## config.mk

```make
export PLATFORM = asap7
export DESIGN_NAME = arbiter_env_ctrl
export DESIGN_NICKNAME = d
export VERILOG_FILES = /design/src/rtl/arbiter_env_ctrl_pkg.sv /design/src/rtl/arbiter_env_ctrl_hs4_client.sv /design/src/rtl/arbiter_env_ctrl.sv
export SDC_FILE = /design/constraint.sdc
export NUM_CORES = 1
export LEC_CHECK = 0
export ABC_AREA = 0
export CAP_MARGIN = 20
export CORE_ASPECT_RATIO = 1.2
export CORE_MARGIN = 1.2
export CORE_UTILIZATION = 61
export CORNER = BC
export CTS_BUF_LIST = BUFx2_ASAP7_75t_R
export CTS_CLUSTER_DIAMETER = 50
export DETAILED_ROUTE_END_ITERATION = 12
export DONT_BUFFER_PORTS = 1
export GPL_ROUTABILITY_DRIVEN = 1
export GPL_TIMING_DRIVEN = 0
export PLACE_DENSITY = 0.79
export SYNTH_ARGS = -nofsm -noshare
export SYNTH_HDL_FRONTEND = slang
export SYNTH_SLANG_ARGS = --single-unit
export TNS_END_PERCENT = 50
```

## constraint.sdc

```tcl
# times in ps, capacitances in fF
create_clock -name wb_clk_i -period 275 [get_ports wb_clk_i]
set_input_delay 55 -clock wb_clk_i [delete_from_list [all_inputs] [get_ports wb_clk_i]]
set_output_delay 55 -clock wb_clk_i [all_outputs]
set_load 1 [all_outputs]
```

## src/rtl/arbiter_env_ctrl_pkg.sv

```systemverilog
// Shared encodings and defaults for the arbiter environment controller
// and its four-phase client sub-blocks.
package arbiter_env_ctrl_pkg;

  localparam int DEF_SYNC_STAGES = 2;
  localparam int DEF_CNT_W       = 8;

  typedef enum logic [1:0] {
    C_IDLE = 2'd0,
    C_REQ  = 2'd1,
    C_HOLD = 2'd2,
    C_REL  = 2'd3
  } client_state_t;

  typedef enum logic [1:0] {
    R_IDLE = 2'd0,
    R_UP   = 2'd1,
    R_GNT  = 2'd2,
    R_DN   = 2'd3
  } root_state_t;

endpackage

```

## src/rtl/arbiter_env_ctrl_hs4_client.sv

```systemverilog
// Four-phase handshake client: requests, holds the grant for a programmable
// number of cycles, releases, and waits for the grant to drop.
module hs4_client
  import arbiter_env_ctrl_pkg::*;
#(
  parameter int CNT_W = DEF_CNT_W
) (
  input  logic             clk,
  input  logic             rst,
  input  logic             start_ok,
  input  logic [3:0]       hold_cycles,
  input  logic             g_s,
  output logic             r,
  output logic [CNT_W-1:0] grant_cnt,
  output logic             idle_grant,
  output logic             busy
);

  client_state_t    state, state_next;
  logic [3:0]       hold_cnt, hold_cnt_next;
  logic [CNT_W-1:0] grant_cnt_next;
  logic             g_prev;

  always_ff @(posedge clk) begin
    if (rst) begin
      state     <= C_IDLE;
      hold_cnt  <= 4'd0;
      grant_cnt <= '0;
      r         <= 1'b0;
      g_prev    <= 1'b0;
    end else begin
      state     <= state_next;
      hold_cnt  <= hold_cnt_next;
      grant_cnt <= grant_cnt_next;
      r         <= (state_next == C_REQ) || (state_next == C_HOLD);
      g_prev    <= g_s;
    end
  end

  // start_ok is only looked at in IDLE, so dropping it never aborts a handshake
  always_comb begin
    state_next     = state;
    hold_cnt_next  = hold_cnt;
    grant_cnt_next = grant_cnt;
    case (state)
      C_IDLE: begin
        if (start_ok && !g_s) state_next = C_REQ;
      end
      C_REQ: begin
        if (g_s) begin
          state_next    = C_HOLD;
          hold_cnt_next = hold_cycles;
          if (grant_cnt != {CNT_W{1'b1}})
            grant_cnt_next = grant_cnt + {{(CNT_W-1){1'b0}}, 1'b1};
        end
      end
      C_HOLD: begin
        if (hold_cnt == 4'd0) state_next = C_REL;
        else                  hold_cnt_next = hold_cnt - 4'd1;
      end
      C_REL: begin
        if (!g_s) state_next = C_IDLE;
      end
      default: state_next = C_IDLE;
    endcase
  end

  assign idle_grant = g_s && !g_prev && (state == C_IDLE);
  assign busy       = (state != C_IDLE);

endmodule

```

## src/rtl/arbiter_env_ctrl.sv

```systemverilog
// Environment around a two-input asynchronous arbiter cell: two four-phase
// clients, a root responder with programmable delay, and error monitors.
module arbiter_env_ctrl
  import arbiter_env_ctrl_pkg::*;
#(
  parameter int SYNC_STAGES = DEF_SYNC_STAGES,
  parameter int CNT_W       = DEF_CNT_W
) (
  input  logic             wb_clk_i,
  input  logic             wb_rst_i,
  input  logic             en,
  input  logic [1:0]       req_mask,
  input  logic [3:0]       hold_cycles,
  input  logic [3:0]       gc_delay,
  input  logic             g0_a,
  input  logic             g1_a,
  input  logic             rc_a,
  output logic             r0,
  output logic             r1,
  output logic             gc,
  output logic [CNT_W-1:0] grant_cnt0,
  output logic [CNT_W-1:0] grant_cnt1,
  output logic             mutex_err,
  output logic             proto_err,
  output logic             busy
);

  logic [SYNC_STAGES-1:0] g0_sync, g1_sync, rc_sync;
  logic                   g0_s, g1_s, rc_s;

  always_ff @(posedge wb_clk_i) begin
    if (wb_rst_i) begin
      g0_sync <= '0;
      g1_sync <= '0;
      rc_sync <= '0;
    end else begin
      g0_sync <= {g0_sync[SYNC_STAGES-2:0], g0_a};
      g1_sync <= {g1_sync[SYNC_STAGES-2:0], g1_a};
      rc_sync <= {rc_sync[SYNC_STAGES-2:0], rc_a};
    end
  end

  assign g0_s = g0_sync[SYNC_STAGES-1];
  assign g1_s = g1_sync[SYNC_STAGES-1];
  assign rc_s = rc_sync[SYNC_STAGES-1];

  logic c0_idle_grant, c1_idle_grant, c0_busy, c1_busy;

  hs4_client #(.CNT_W(CNT_W)) u_client0 (
    .clk         (wb_clk_i),
    .rst         (wb_rst_i),
    .start_ok    (en && req_mask[0]),
    .hold_cycles (hold_cycles),
    .g_s         (g0_s),
    .r           (r0),
    .grant_cnt   (grant_cnt0),
    .idle_grant  (c0_idle_grant),
    .busy        (c0_busy)
  );

  hs4_client #(.CNT_W(CNT_W)) u_client1 (
    .clk         (wb_clk_i),
    .rst         (wb_rst_i),
    .start_ok    (en && req_mask[1]),
    .hold_cycles (hold_cycles),
    .g_s         (g1_s),
    .r           (r1),
    .grant_cnt   (grant_cnt1),
    .idle_grant  (c1_idle_grant),
    .busy        (c1_busy)
  );

  root_state_t root_state, root_next;
  logic [3:0]  root_cnt, root_cnt_next;
  logic        root_proto;

  always_ff @(posedge wb_clk_i) begin
    if (wb_rst_i) begin
      root_state <= R_IDLE;
      root_cnt   <= 4'd0;
      gc         <= 1'b0;
      mutex_err  <= 1'b0;
      proto_err  <= 1'b0;
    end else begin
      root_state <= root_next;
      root_cnt   <= root_cnt_next;
      gc         <= (root_next == R_GNT) || (root_next == R_DN);
      mutex_err  <= mutex_err || (g0_s && g1_s);
      proto_err  <= proto_err || root_proto || c0_idle_grant || c1_idle_grant;
    end
  end

  // A request withdrawn during R_UP is flagged but the grant cycle still runs out
  always_comb begin
    root_next     = root_state;
    root_cnt_next = root_cnt;
    root_proto    = 1'b0;
    case (root_state)
      R_IDLE: begin
        if (rc_s) begin
          root_next     = R_UP;
          root_cnt_next = gc_delay;
        end
      end
      R_UP: begin
        if (!rc_s) root_proto = 1'b1;
        if (root_cnt == 4'd0) root_next = R_GNT;
        else                  root_cnt_next = root_cnt - 4'd1;
      end
      R_GNT: begin
        if (!rc_s) begin
          root_next     = R_DN;
          root_cnt_next = gc_delay;
        end
      end
      R_DN: begin
        if (root_cnt == 4'd0) root_next = R_IDLE;
        else                  root_cnt_next = root_cnt - 4'd1;
      end
      default: root_next = R_IDLE;
    endcase
  end

  assign busy = c0_busy || c1_busy || (root_state != R_IDLE);

endmodule

```

# Word level (Yosys, flattened, before mapping)
# Index checks and enable logic that the tools add are counted.
dict set report word_totals {
  regBits 47
  elab_cells 113
}
dict set report classes {
  reduce_logical 39
  n_eq_ne 24
  n_addsub 5
  n_mux 27
}
# cell count
set ops {}
lappend ops {{$mux W4} 7}
lappend ops {{$mux W2} 12}
lappend ops {{$pmux W2 S4} 3}
lappend ops {{$eq A2 B2 Y1 const B} 10}
lappend ops {{$add A8 B1 Y8 const B} 2}
lappend ops {{$ne A8 B8 Y1 const B} 2}
lappend ops {{$pmux W4 S2} 2}
lappend ops {{$reduce_and A3 Y1} 5}
lappend ops {{$ne A2 B2 Y1 const B} 7}
lappend ops {{$logic_not A4 Y1} 3}
lappend ops {{$pmux W4 S3} 1}
lappend ops {{$sub A4 B1 Y4 const B} 3}
lappend ops {{$eq A2 B1 Y1 const B} 5}
lappend ops {{$reduce_bool A2 Y1} 5}
lappend ops {{$logic_and A1 B1 Y1} 9}
lappend ops {{$logic_or A1 B1 Y1} 9}
lappend ops {{$logic_not A2 Y1} 3}
lappend ops {{$logic_not A1 Y1} 4}
lappend ops {{$mux W1} 2}
lappend ops {{$reduce_or A2 Y1} 1}

# Depth between registers and ports, before layout
# Gate-level depths: netlist of run 1.
dict set report depth {
  word_depth 6
  mapped_depth 6
  mapped_depth_nobuf 4
}

# By module
# A second synthesis of run 1 with hierarchy kept.
dict set report hier_totals {
  cells_unflattened 264
  area_unflattened_um2 33.490
}
# mod instances seq_area_each_um2 area_per_inst_um2 cells_each
set modules_own_cells {}
lappend modules_own_cells {hs4_client 2 4.666 12.233 99}
lappend modules_own_cells {arbiter_env_ctrl 1 4.082 9.025 66}

# Least setup slack after synthesis of run 1
# Ideal clock, no wire load.
dict set report synth_path {
  kind {register to register}
  start {reg u_client0.grant_cnt[0]}
  end {reg u_client0.grant_cnt[5]}
  synth_period_minus_slack_ps 170.5
  path_stages_with_launch 6
  setup_ps 5.6
  required_ps 269.4
  path_slack_ps 104.5
  arrival_ps 164.8
  n_path_buf 1
  cell_sequence {DFFHQNx1 -> OR4x1 -> OR4x1 -> BUFx6f -> OR4x1 -> AND3x2}
}
dict set report synth_via {
  elab_chain_cells 2
}
# element line
set synth_rtl {}
lappend synth_rtl {{start, declared} arbiter_env_ctrl_hs4_client.sv:14} ;# output logic [CNT_W-1:0] grant_cnt,
lappend synth_rtl {{start signal, assigned} arbiter_env_ctrl_hs4_client.sv:34} ;# grant_cnt <= grant_cnt_next;
lappend synth_rtl {{branches (longest 2 deep; another with $add A8 B1 Y8)} -}
# Several ways; the timed one is not identified.
# A chain may end at the register's enable or synchronous reset.

# Final worst setup path of run 1
dict set report layout_path {
  start {reg u_client0.state[0]}
  end {out busy}
}
dict set report layout_via {
  elab_chain_cells 3
}
# element line
set layout_rtl {}
lappend layout_rtl {{start, declared} arbiter_env_ctrl_hs4_client.sv:19} ;# client_state_t state, state_next;
lappend layout_rtl {{start signal, assigned} arbiter_env_ctrl_hs4_client.sv:32} ;# state <= state_next;
lappend layout_rtl {{$reduce_bool A2 Y1} arbiter_env_ctrl_hs4_client.sv:69} ;# assign busy = (state != C_IDLE);
lappend layout_rtl {{$logic_or A1 B1 Y1 (2 in a row)} arbiter_env_ctrl.sv:124} ;# assign busy = c0_busy || c1_busy || (root_state != R_IDLE);
lappend layout_rtl {{end, declared} arbiter_env_ctrl.sv:25} ;# output logic busy
# Every way passes these cells.

==> results of run 1 <==
through the flow:
stage | hold WS, ps | std cells
after global placement | 32.97 | 336
after detailed placement | 33.19 | 336
final | 10.07 | 344
after floorplan | 32.84 | 278
after CTS | 10.02 | 344
after global routing | 7.350 | 344
layer usage:
layer,global-route usage [%],vias up,wire [microns]
M1,-,973,-
M2,14.73,1311,225
M3,15.36,125,288
M4,2.891,28,47
M5,2.936,0,33
M6,0,0,0
M7,0,-,0
worst max-delay path, stage by stage, from the launching register on:
cell      delay, ps
DFFHQNx1         47
BUFx2            28
NAND2x1          17
NOR2x1           12
AND3x1           14
INVx1             7
flip-flops by register name (all words and copies together) (netlist names), 2 cells and up:
name                 cells
u_client0.grant_cnt      8
u_client1.grant_cnt      8
root_cnt                 4
u_client0.hold_cnt       4
u_client1.hold_cnt       4
g0_sync                  2
g1_sync                  2
rc_sync                  2
u_client0.state          2
u_client1.state          2
cells in the final DEF, fill, tap and decap left out:
master	instances
NAND2x1	14
AO31x2	1
OAI21x1	6
AOI21x1	6
XOR2x2	1
OR4x1	10
OR2x2	2
AO221x1	2
INVx2	3
BUFx3	3
OA211x2	11
AOI211x1	1
BUFx2	21
NOR2x1	24
NOR3x1	2
OR5x1	2
AO22x1	3
DFFHQNx1	46
AO21x1	9
XNOR2x2	3
OR3x1	18
AND2x2	10
AND3x1	13
AO33x2	1
BUFx6f	1
OA21x2	6
AND3x2	3
AND4x1	9
INVx3	3
INVx1	39
AND5x1	2
AO32x1	8
AOI221x1	3
cell usage after synthesis (6+ instances only):
cell and n:
AO32x1 8, OAI21x1 6, BUFx2 16, AND2x2 10
AND4x1 9, NAND2x1 14, AOI21x1 6, DFFHQNx1 46
NOR2x1 24, OA21x2 6, AO21x1 9, OR4x1 10
INVx1 39, AND3x1 13, OR3x1 18, OA211x2 11
cell families (layout without fill, tap and decap cells):
| logic type | after synthesis | after routing | synth area share [%] |
|---|---|---|---|
| compound gates | 57 | 57 | 19.90 |
| xor+xnor | 4 | 4 | 1.859 |
| buf+inv | 62 | 70 | 10.05 |
| flops | 46 | 46 | 38.87 |
| simple gates | 109 | 109 | 29.32 |
layout make-up:
cell class	instances	area (sq um)
plain buffers	20	1.575
fillers	322	16.50
flip-flops and latches	46	13.41
well taps	58	1.691
clock inverters	3	0.2041
multi-input cells	170	17.63
clock buffers	5	0.3645
inverters	42	1.895
worst paths after layout:
kind                                                          start                                   to  slack, ps  cells past startpoint
worst max-delay path                  u_client0.state[0]$_SDFF_PP0_                                 busy         52                      5
worst max register to register  u_client0.grant_cnt[0]$_SDFFE_PP0P_  u_client0.grant_cnt[5]$_SDFFE_PP0P_         96                      5
worst min register to register                g0_sync[0]$_SDFF_PP0_                g0_sync[1]$_SDFF_PP0_         35                      1
worst min-delay path                                           g1_a                g1_sync[0]$_SDFF_PP0_         10                      1
power breakdown:
part / leakage [nW] / internal, mW / switching, mW
clock: 0.348 / 0.0304 / 0.0864
sequential: 7.53 / 0.292 / 0.0207
combinational: 13.9 / 0.0912 / 0.0917
total: 21.8 / 0.413 / 0.199
==> results.tsv, run 1 <==
metric	value	unit
status	complete, no violations	
tns	0	ps
die_h	10.64	microns
fin_worst_skew	4.031	ps
cts_buffer_depth	2	
vias_per_cell	7.084	
area_delta_synth_final	6.548	%
fmax	4493	MHz
antenna_left	0	
drive_above_1_share	24.13	%
cts.sinks	46	
leakage	21.81	nW
drt_pass1_iterations	3	
yosys_warnings	1	
setup_viol	0	
start_util	64.78	%
synthFlopType	DFFHQNx1	
hpwlAfterDp	446.5	microns
worst_ep_arrival_time	168	ps
yosys_register_bits	46	
cts-root-buf	BUFx2	
cts_made_buffers	5	
path_max_fanout	10	
synth_top_area_cell	DFFHQNx1	
ir_drop	3.563	mV
io_pins	38	
ys_types	33	
syn_area	34.51	sq um
vias	2437	
place_area	36.20	sq um
worst_pin_slew	43.87	ps
drt_drc_violations_left	0	
tritoncts	done	
yosys-top-cells-area	DFFHQNx1 39%, NOR2x1 6.1%, INVx1 4.9%	
postSynthNetCount	294	
wirelength	595	microns
layout.nets	301	
ys_async_sr_fraction	0	%
fin_ws	52.42	ps
grt_overflow	0	
post-route-period-util	80.94	%
fin_util	69.02	%
crit_type	reg2out	
cts_setup_buffers	0	
drt_iter0_drc	77	
die_w	9.266	microns
routabilityCongestion	0.5331	
p_total	0.6121	mW
min_path_type	in2reg	
cp-end-kind	output pin	
antennaDiodeCount	0	
grt_use_total	7.384	%
rows	29	
wl_per_cell	1.730	microns
clock_latency	42	ps
hold_violations	0	
syn_inst	278	
portBuffers	0	
cts_resized	0	
fin_crit	222.6	ps
grt_pass1_wl	952	microns
clkTransAtPathRegs	32	ps
maxCapViolations	0	
powerDensity	16650	nW/um^2
hold_buffers	0	
grt_max_degree	15	
final_area	36.77	sq um
rsz0062_at_grt	false	
htreeDepth	2	
preCtsSetupSlack	96.29	ps
grt_pass1_vias	2244	
die-area	98.58	sq um
cp.required	220	ps
avgSynthCellArea	0.1241	sq um
max_slew_margin	86.29	%
core-area	53.28	sq um
yosysSeqAreaShare	38.87	%
startpoint_type	flip-flop	
drv_slew	0	
synth_top_cell_area_share	38.87	%
Power figures use the tool's default switching activity.
==> run 2, diff against run 1 <==
--- a/config.mk
+++ b/config.mk
@@ -5,11 +5,11 @@
 export SDC_FILE = /design/constraint.sdc
 export NUM_CORES = 1
 export LEC_CHECK = 0
-export ABC_AREA = 0
+export ABC_AREA = 1
 export CAP_MARGIN = 20
 export CORE_ASPECT_RATIO = 1.2
 export CORE_MARGIN = 1.2
-export CORE_UTILIZATION = 61
+export CORE_UTILIZATION = 58
 export CORNER = BC
 export CTS_BUF_LIST = BUFx2_ASAP7_75t_R
 export CTS_CLUSTER_DIAMETER = 50
==> constraint.sdc (replaced) <==
# times in ps, capacitances in fF
create_clock -name wb_clk_i -period 190 [get_ports wb_clk_i]
set_input_delay 38 -clock wb_clk_i [delete_from_list [all_inputs] [get_ports wb_clk_i]]
set_output_delay 38 -clock wb_clk_i [all_outputs]
set_load 1 [all_outputs]
==> results.tsv, run 2 <==
metric	value	unit	change
final-instance-count-excl-fill	381		was 344
drv_slew	0		unchanged
io_pins	38		unchanged
startpoint_type	flip-flop		unchanged
cp_top_family	flip-flops		unchanged
wl_per_cell	1.525	microns	was 1.730 microns
drt_pass1_iterations	3		unchanged
synthFlopType	DFFHQNx1		unchanged
cts.sinks	46		unchanged
status	complete, no violations		unchanged
cts_made_buffers	5		unchanged
start_util	59.93	%	was 64.78%
yosys-top-cells-area	DFFHQNx1 35%, AOI21x1 8.0%, NOR2x1 7.1%		was DFFHQNx1 39%, NOR2x1 6.1%, INVx1 4.9%
cts-root-buf	BUFx2		unchanged
yosys_warnings	1		unchanged
clkTransAtPathRegs	30	ps	was 32 ps
path_max_fanout	7		was 10
rsz0062_at_grt	false		unchanged
rows	32		was 29
fin_crit	183.3	ps	
syn_area	38.03	sq um	was 34.51 sq um
grt_overflow	0		unchanged
crit_buf_inv	2		unchanged
die-area	110.3	sq um	was 98.58 sq um
reg2regPathDepth	6		was 5
cp.depth	3		was 5
core-area	63.45	sq um	was 53.28 sq um
grt_pass1_wl	978	microns	was 952 microns
path_cells	BUFx4f, INVx3, OR5x1		was BUFx2, NAND2x1, NOR2x1, AND3x1, INVx1
wirelength	581	microns	was 595 microns
portBuffers	0		unchanged
area_delta_synth_final	8.434	%	was 6.548%
die_h	11.27	microns	was 10.64 microns
fmax	5457	MHz	
setup_viol	0		unchanged
worst_pin_slew	62.15	ps	was 43.87 ps
max_slew_margin	80.58	%	was 86.29%
routabilityCongestion	0.5500		was 0.5331
dp.cells	364		was 336
yosys_register_bits	46		unchanged
ys_async_sr_fraction	0	%	unchanged
drt_iter0_drc	39		was 77
vias	2375		was 2,437
yosysSeqAreaShare	35.28	%	was 38.87%
die_w	9.791	microns	was 9.266 microns
final_cell_mix	44 x DFFHQNx1, 41 x INVx1, 31 x NOR2x1, 26 x AOI21x1		was 46 x DFFHQNx1, 39 x INVx1, 24 x NOR2x1, 21 x BUFx2, 18 x OR3x1
post-route-period-util	96.45	%	
drive_above_1_share	29.02	%	was 24.13%
grt_max_degree	14		was 15
seqCellArea	13.44	sq um	was 13.41 sq um
yosys.cell_count.top_type	DFFHQNx1		unchanged
maxCapViolations	0		unchanged
cp-end-kind	output pin		unchanged
synth_top_cell_area_share	35.28	%	was 38.87%
cp.required	152	ps	was 220 ps
antenna_left	0		unchanged
layout.nets	332		was 301
multi_input_area	21.58	sq um	was 17.63 sq um
ys_types	32		was 33
tritoncts	done		unchanged
avgSynthCellArea	0.1268	sq um	was 0.1241 sq um
leakage	25.01	nW	was 21.81 nW
hpwlAfterDp	448.8	microns	was 446.5 microns
clock_latency	42	ps	about the same
reg_top3	u_client0.grant_cnt: 8 flops, u_client1.grant_cnt: 8 flops		unchanged
grt_use_total	6.762	%	was 7.384%
hold_violations	0		unchanged
tns	0	ps	unchanged
cpMaxStageDelayCell	DFFHQNx1		unchanged
htreeDepth	2		unchanged
cts_buffer_depth	2		unchanged
min_path_type	in2reg		unchanged
crit_type	reg2out		unchanged
fillers	374		was 322
vias_per_cell	6.234		was 7.084
layout_commonest_cell	DFFHQNx1		unchanged
whs_path_depth	2		was 1
powerDensity	17900	nW/um^2	was 16,650 nW/um^2
worst_ep_arrival_time	145	ps	was 168 ps
slowest_delay	42	ps	was 47 ps
synth_top_area_cell	DFFHQNx1		unchanged
antennaDiodeCount	0		unchanged
grt_pass1_vias	2239		was 2,244
fin_worst_skew	3.756	ps	was 4.031 ps
synthTopCellsByCount	46 x DFFHQNx1, 41 x INVx1, 31 x NOR2x1		was 46 x DFFHQNx1, 39 x INVx1, 24 x NOR2x1
syn_inst	300		was 278
drt_drc_violations_left	0		unchanged
postSynthNetCount	316		was 294
ir_drop	4.072	mV	was 3.563 mV
-- run 2: final cells by class --
class | count | area share (%)
Inverter | 49 | 5.622
Clock buffer | 7 | 1.238
Tap cell | 64 | 4.526
Clock inverter | 1 | 0.1768
Multi-Input combinational cell | 197 | 52.33
Timing Repair Buffer | 9 | 1.768
Sequential cell | 46 | 32.60
Buffer | 8 | 1.733
-- run 2: worst reg2reg max path: stages, from the launching register on --
cell      delay (ps)
DFFHQNx1          54
NOR2x2            19
NAND2x1           27
INVx2             15
AOI21x1           27
OAI21x1           15
AOI21x1           10
-- run 2: path summary, 6_finish.rpt --
kind                                                           from  slack [ps]                                  end
worst max-delay path                       root_state[0]$_SDFF_PP0_           7                                 busy
worst min-delay path                                    gc_delay[3]           2             root_cnt[3]$_SDFFE_PP0P_
worst max register to register  u_client1.grant_cnt[0]$_SDFFE_PP0P_          13  u_client1.grant_cnt[5]$_SDFFE_PP0P_
worst min register to register                g1_sync[0]$_SDFF_PP0_          34                g1_sync[1]$_SDFF_PP0_
-- run 2: power by group --
group	switching (mW)	internal, mW
logic	0.0891	0.0680
registers	0.0171	0.393
clock network	0.119	0.0523
total	0.225	0.513
-- run 2: repair_timing --
action	4_1_cts	5_1_grt
hold buffers	4	0
setup endpoints to repair	1	1
resized for setup	1	1
setup buffers	0	5
hold endpoints to repair	4	0
-- run 2: cells by family after synthesis --
logic type	synth area share (%)
simple gates	29.37
flops	35.28
compound gates	22.74
xor+xnor	4.640
buf+inv	7.975
-- run 2: per-stage QoR --
stage | hold WS, ps | cell area, sq um | power, mW | utilization, % | worst slack, ps
final | 2.441 | 41.23 | 0.7379 | 64.98 | 6.744
after global routing | 0.02977 | 41.23 | 0.7597 | 64.98 | 0.5339
after CTS | 1.059 | 40.78 | 0.7390 | 64.27 | 0.04954
after detailed placement | 33.40 | 39.89 | 0.5777 | 62.87 | 14.89
after global placement | 32.99 | 39.89 | 0.5764 | 62.87 | 15.54
after floorplan | 32.84 | 38.02 | 0.5652 | - | 23.78
-- run 2: routing by layer --
| layer | up-vias | track usage (%) | wire length [microns] |
|---|---|---|---|
| M7 | - | 0 | 0 |
| M6 | 0 | 0 | 0 |
| M5 | 0 | 2.623 | 33 |
| M4 | 25 | 2.967 | 47 |
| M3 | 89 | 13.70 | 276 |
| M2 | 1277 | 13.69 | 223 |
| M1 | 984 | - | - |
==> run 3, diff against run 2 <==
--- a/config.mk
+++ b/config.mk
@@ -5,7 +5,6 @@
 export SDC_FILE = /design/constraint.sdc
 export NUM_CORES = 1
 export LEC_CHECK = 0
-export ABC_AREA = 1
 export CAP_MARGIN = 20
 export CORE_ASPECT_RATIO = 1.2
 export CORE_MARGIN = 1.2
==> results.tsv, run 3 (synthesized netlist as in run 1, its figures left out) <==
metric	value	unit	change
status	complete, no violations		unchanged
fillers	329		was 374
cpMaxStageDelayCell	DFFHQNx1		unchanged
portBuffers	0		unchanged
startpoint_type	flip-flop		unchanged
reg2regPathDepth	5		was 6
cts_buffer_depth	2		unchanged
grt_pass1_vias	2270		was 2,239
ir_drop	5.435	mV	was 4.072 mV
grt_max_degree	17		was 14
die-area	102.4	sq um	was 110.3 sq um
cp-endpoint	busy		unchanged
clock_latency	43	ps	was 42 ps
post-route-period-util	97.23	%	was 96.45%
cts_made_buffers	5		unchanged
r2r_slack	8	ps	was 13 ps
tns	0	ps	unchanged
crit_start	u_client0.state[0]$_SDFF_PP0_		was root_state[0]$_SDFF_PP0_
wl_per_cell	1.697	microns	was 1.525 microns
antennaDiodeCount	0		unchanged
max_slew_margin	86.53	%	was 80.58%
vias_per_cell	6.717		was 6.234
layout_commonest_cell	DFFHQNx1		unchanged
die_w	9.441	microns	was 9.791 microns
worst_pin_slew	43.12	ps	was 62.15 ps
tritoncts	done		unchanged
setup_viol	0		unchanged
hold_slack	2.550	ps	was 2.441 ps
leakage	23.38	nW	was 25.01 nW
start_util	61.16	%	was 59.93%
path_max_fanout	2		was 7
core-area	56.42	sq um	was 63.45 sq um
cts-root-buf	BUFx2		unchanged
slowest_delay	46	ps	was 42 ps
fin_crit	184.7	ps	was 183.3 ps
wirelength	606	microns	was 581 microns
grt_use_total	7.509	%	was 6.762%
cp_top_family	flip-flops		unchanged
min_path_type	in2reg		unchanged
vias	2398		was 2,375
powerDensity	24250	nW/um^2	was 17,900 nW/um^2
cp-end-kind	output pin		unchanged
crit_buf_inv	2		unchanged
path_cells	BUFx6f, NAND2x1, NOR2x1, AND3x1, INVx1		was BUFx4f, INVx3, OR5x1
fmax	5413	MHz	was 5457 MHz
drt_iter0_drc	53		was 39
clkTransAtPathRegs	36	ps	was 30 ps
crit_type	reg2out		unchanged
fin_worst_skew	4.495	ps	was 3.756 ps
maxCapViolations	0		unchanged
worst_ep_arrival_time	147	ps	was 145 ps
routabilityCongestion	0.5218		was 0.5500
hpwlAfterDp	455	microns	was 448.8 microns
area_delta_synth_final	10.27	%	was 8.434%
cp.depth	5		was 3
reg2reg_to	u_client0.grant_cnt[5]$_SDFFE_PP0P_		was u_client1.grant_cnt[5]$_SDFFE_PP0P_
drv_slew	0		unchanged
grt_overflow	0		unchanged
drt_drc_violations_left	0		unchanged
layout.nets	312		was 332
grt_pass1_wl	1.015	mm	was 978 microns
rows	30		was 32
final_cell_mix	46 x DFFHQNx1, 39 x INVx1, 24 x NOR2x1, 22 x BUFx2, 18 x OR3x1		was 44 x DFFHQNx1, 41 x INVx1, 31 x NOR2x1, 26 x AOI21x1
hold_violations	0		unchanged
die_h	10.85	microns	was 11.27 microns
antenna_left	0		unchanged
drt_pass1_iterations	3		unchanged
io_pins	38		unchanged
cp.required	152	ps	about the same
htreeDepth	2		unchanged
reg_top3	u_client0.grant_cnt: 8 flops, u_client1.grant_cnt: 8 flops		unchanged
r2r_start	u_client0.grant_cnt[0]$_SDFFE_PP0P_		was u_client1.grant_cnt[0]$_SDFFE_PP0P_
drive_above_1_share	26.94	%	was 29.02%
cts.sinks	46		unchanged
-- run 3: through the flow --
stage          instance area [sq um]  util (%)  setup slack, ps  power, mW  cells
3_3_place_gp                   36.26     64.26            12.43     0.7286    338
3_5_place_dp                   36.26     64.26            11.70     0.7306    338
4_1_cts                        37.73     66.87           0.1748     0.9200    354
2_1_floorplan                  34.51         -            19.53     0.7065    278
6_report                       38.05     67.44            5.262     0.9229    357
5_1_grt                        38.05     67.44          -0.4644     0.9513    357
-- run 3: area by class of cell --
type | instances | area, sq um | area share [%]
plain buffers | 19 | 1.706 | 4.483
clock buffers | 5 | 0.3645 | 0.9579
clock inverters | 3 | 0.3062 | 0.8046
inverters | 42 | 1.895 | 4.981
multi-input cells | 170 | 17.63 | 46.32
flip-flops and latches | 46 | 13.41 | 35.25
well taps | 60 | 1.750 | 4.598
repair buffers | 12 | 0.9914 | 2.605
-- run 3: worst register-to-register path, delay by kind of cell (launching register included) --
family,cells,stage delay [ps]
flip-flops,1,56
buffers and inverters,1,16
AO/OA/AOI/OAI,1,10
AND/OR/NAND/NOR,3,91
-- run 3: report_power, final --
group,total [mW],internal (mW),switching [mW]
clock network,0.189,0.0506,0.138
registers,0.452,0.422,0.0297
logic,0.282,0.147,0.135
-- run 3: timing repair --
action | in CTS | in global routing
hold buffers | 4 | 0
setup buffers | 4 | 4
setup endpoints to repair | 1 | 1
hold endpoints to repair | 4 | 0
resized for setup | 5 | 2
-- run 3: metal layers --
metal	share of wire [%]	track usage [%]	up-vias	wire, microns
M1	-	-	995	-
M2	36	15.73	1278	217
M3	50	14.77	103	306
M4	8.9	3.279	22	54
M5	4.6	2.867	0	28
M6	0	0	0	0
M7	0	0	-	0
-- run 3: worst min path at each step --
stage	from	endpoint	cells past startpoint
final	g1_a	g1_sync[0]$_SDFF_PP0_	2
after global placement	g0_sync[0]$_SDFF_PP0_	g0_sync[1]$_SDFF_PP0_	1
after global routing	g0_a	g0_sync[0]$_SDFF_PP0_	2
after floorplan	g0_sync[0]$_SDFF_PP0_	g0_sync[1]$_SDFF_PP0_	1
after CTS	g1_a	g1_sync[0]$_SDFF_PP0_	2
after detailed placement	rc_sync[0]$_SDFF_PP0_	rc_sync[1]$_SDFF_PP0_	1
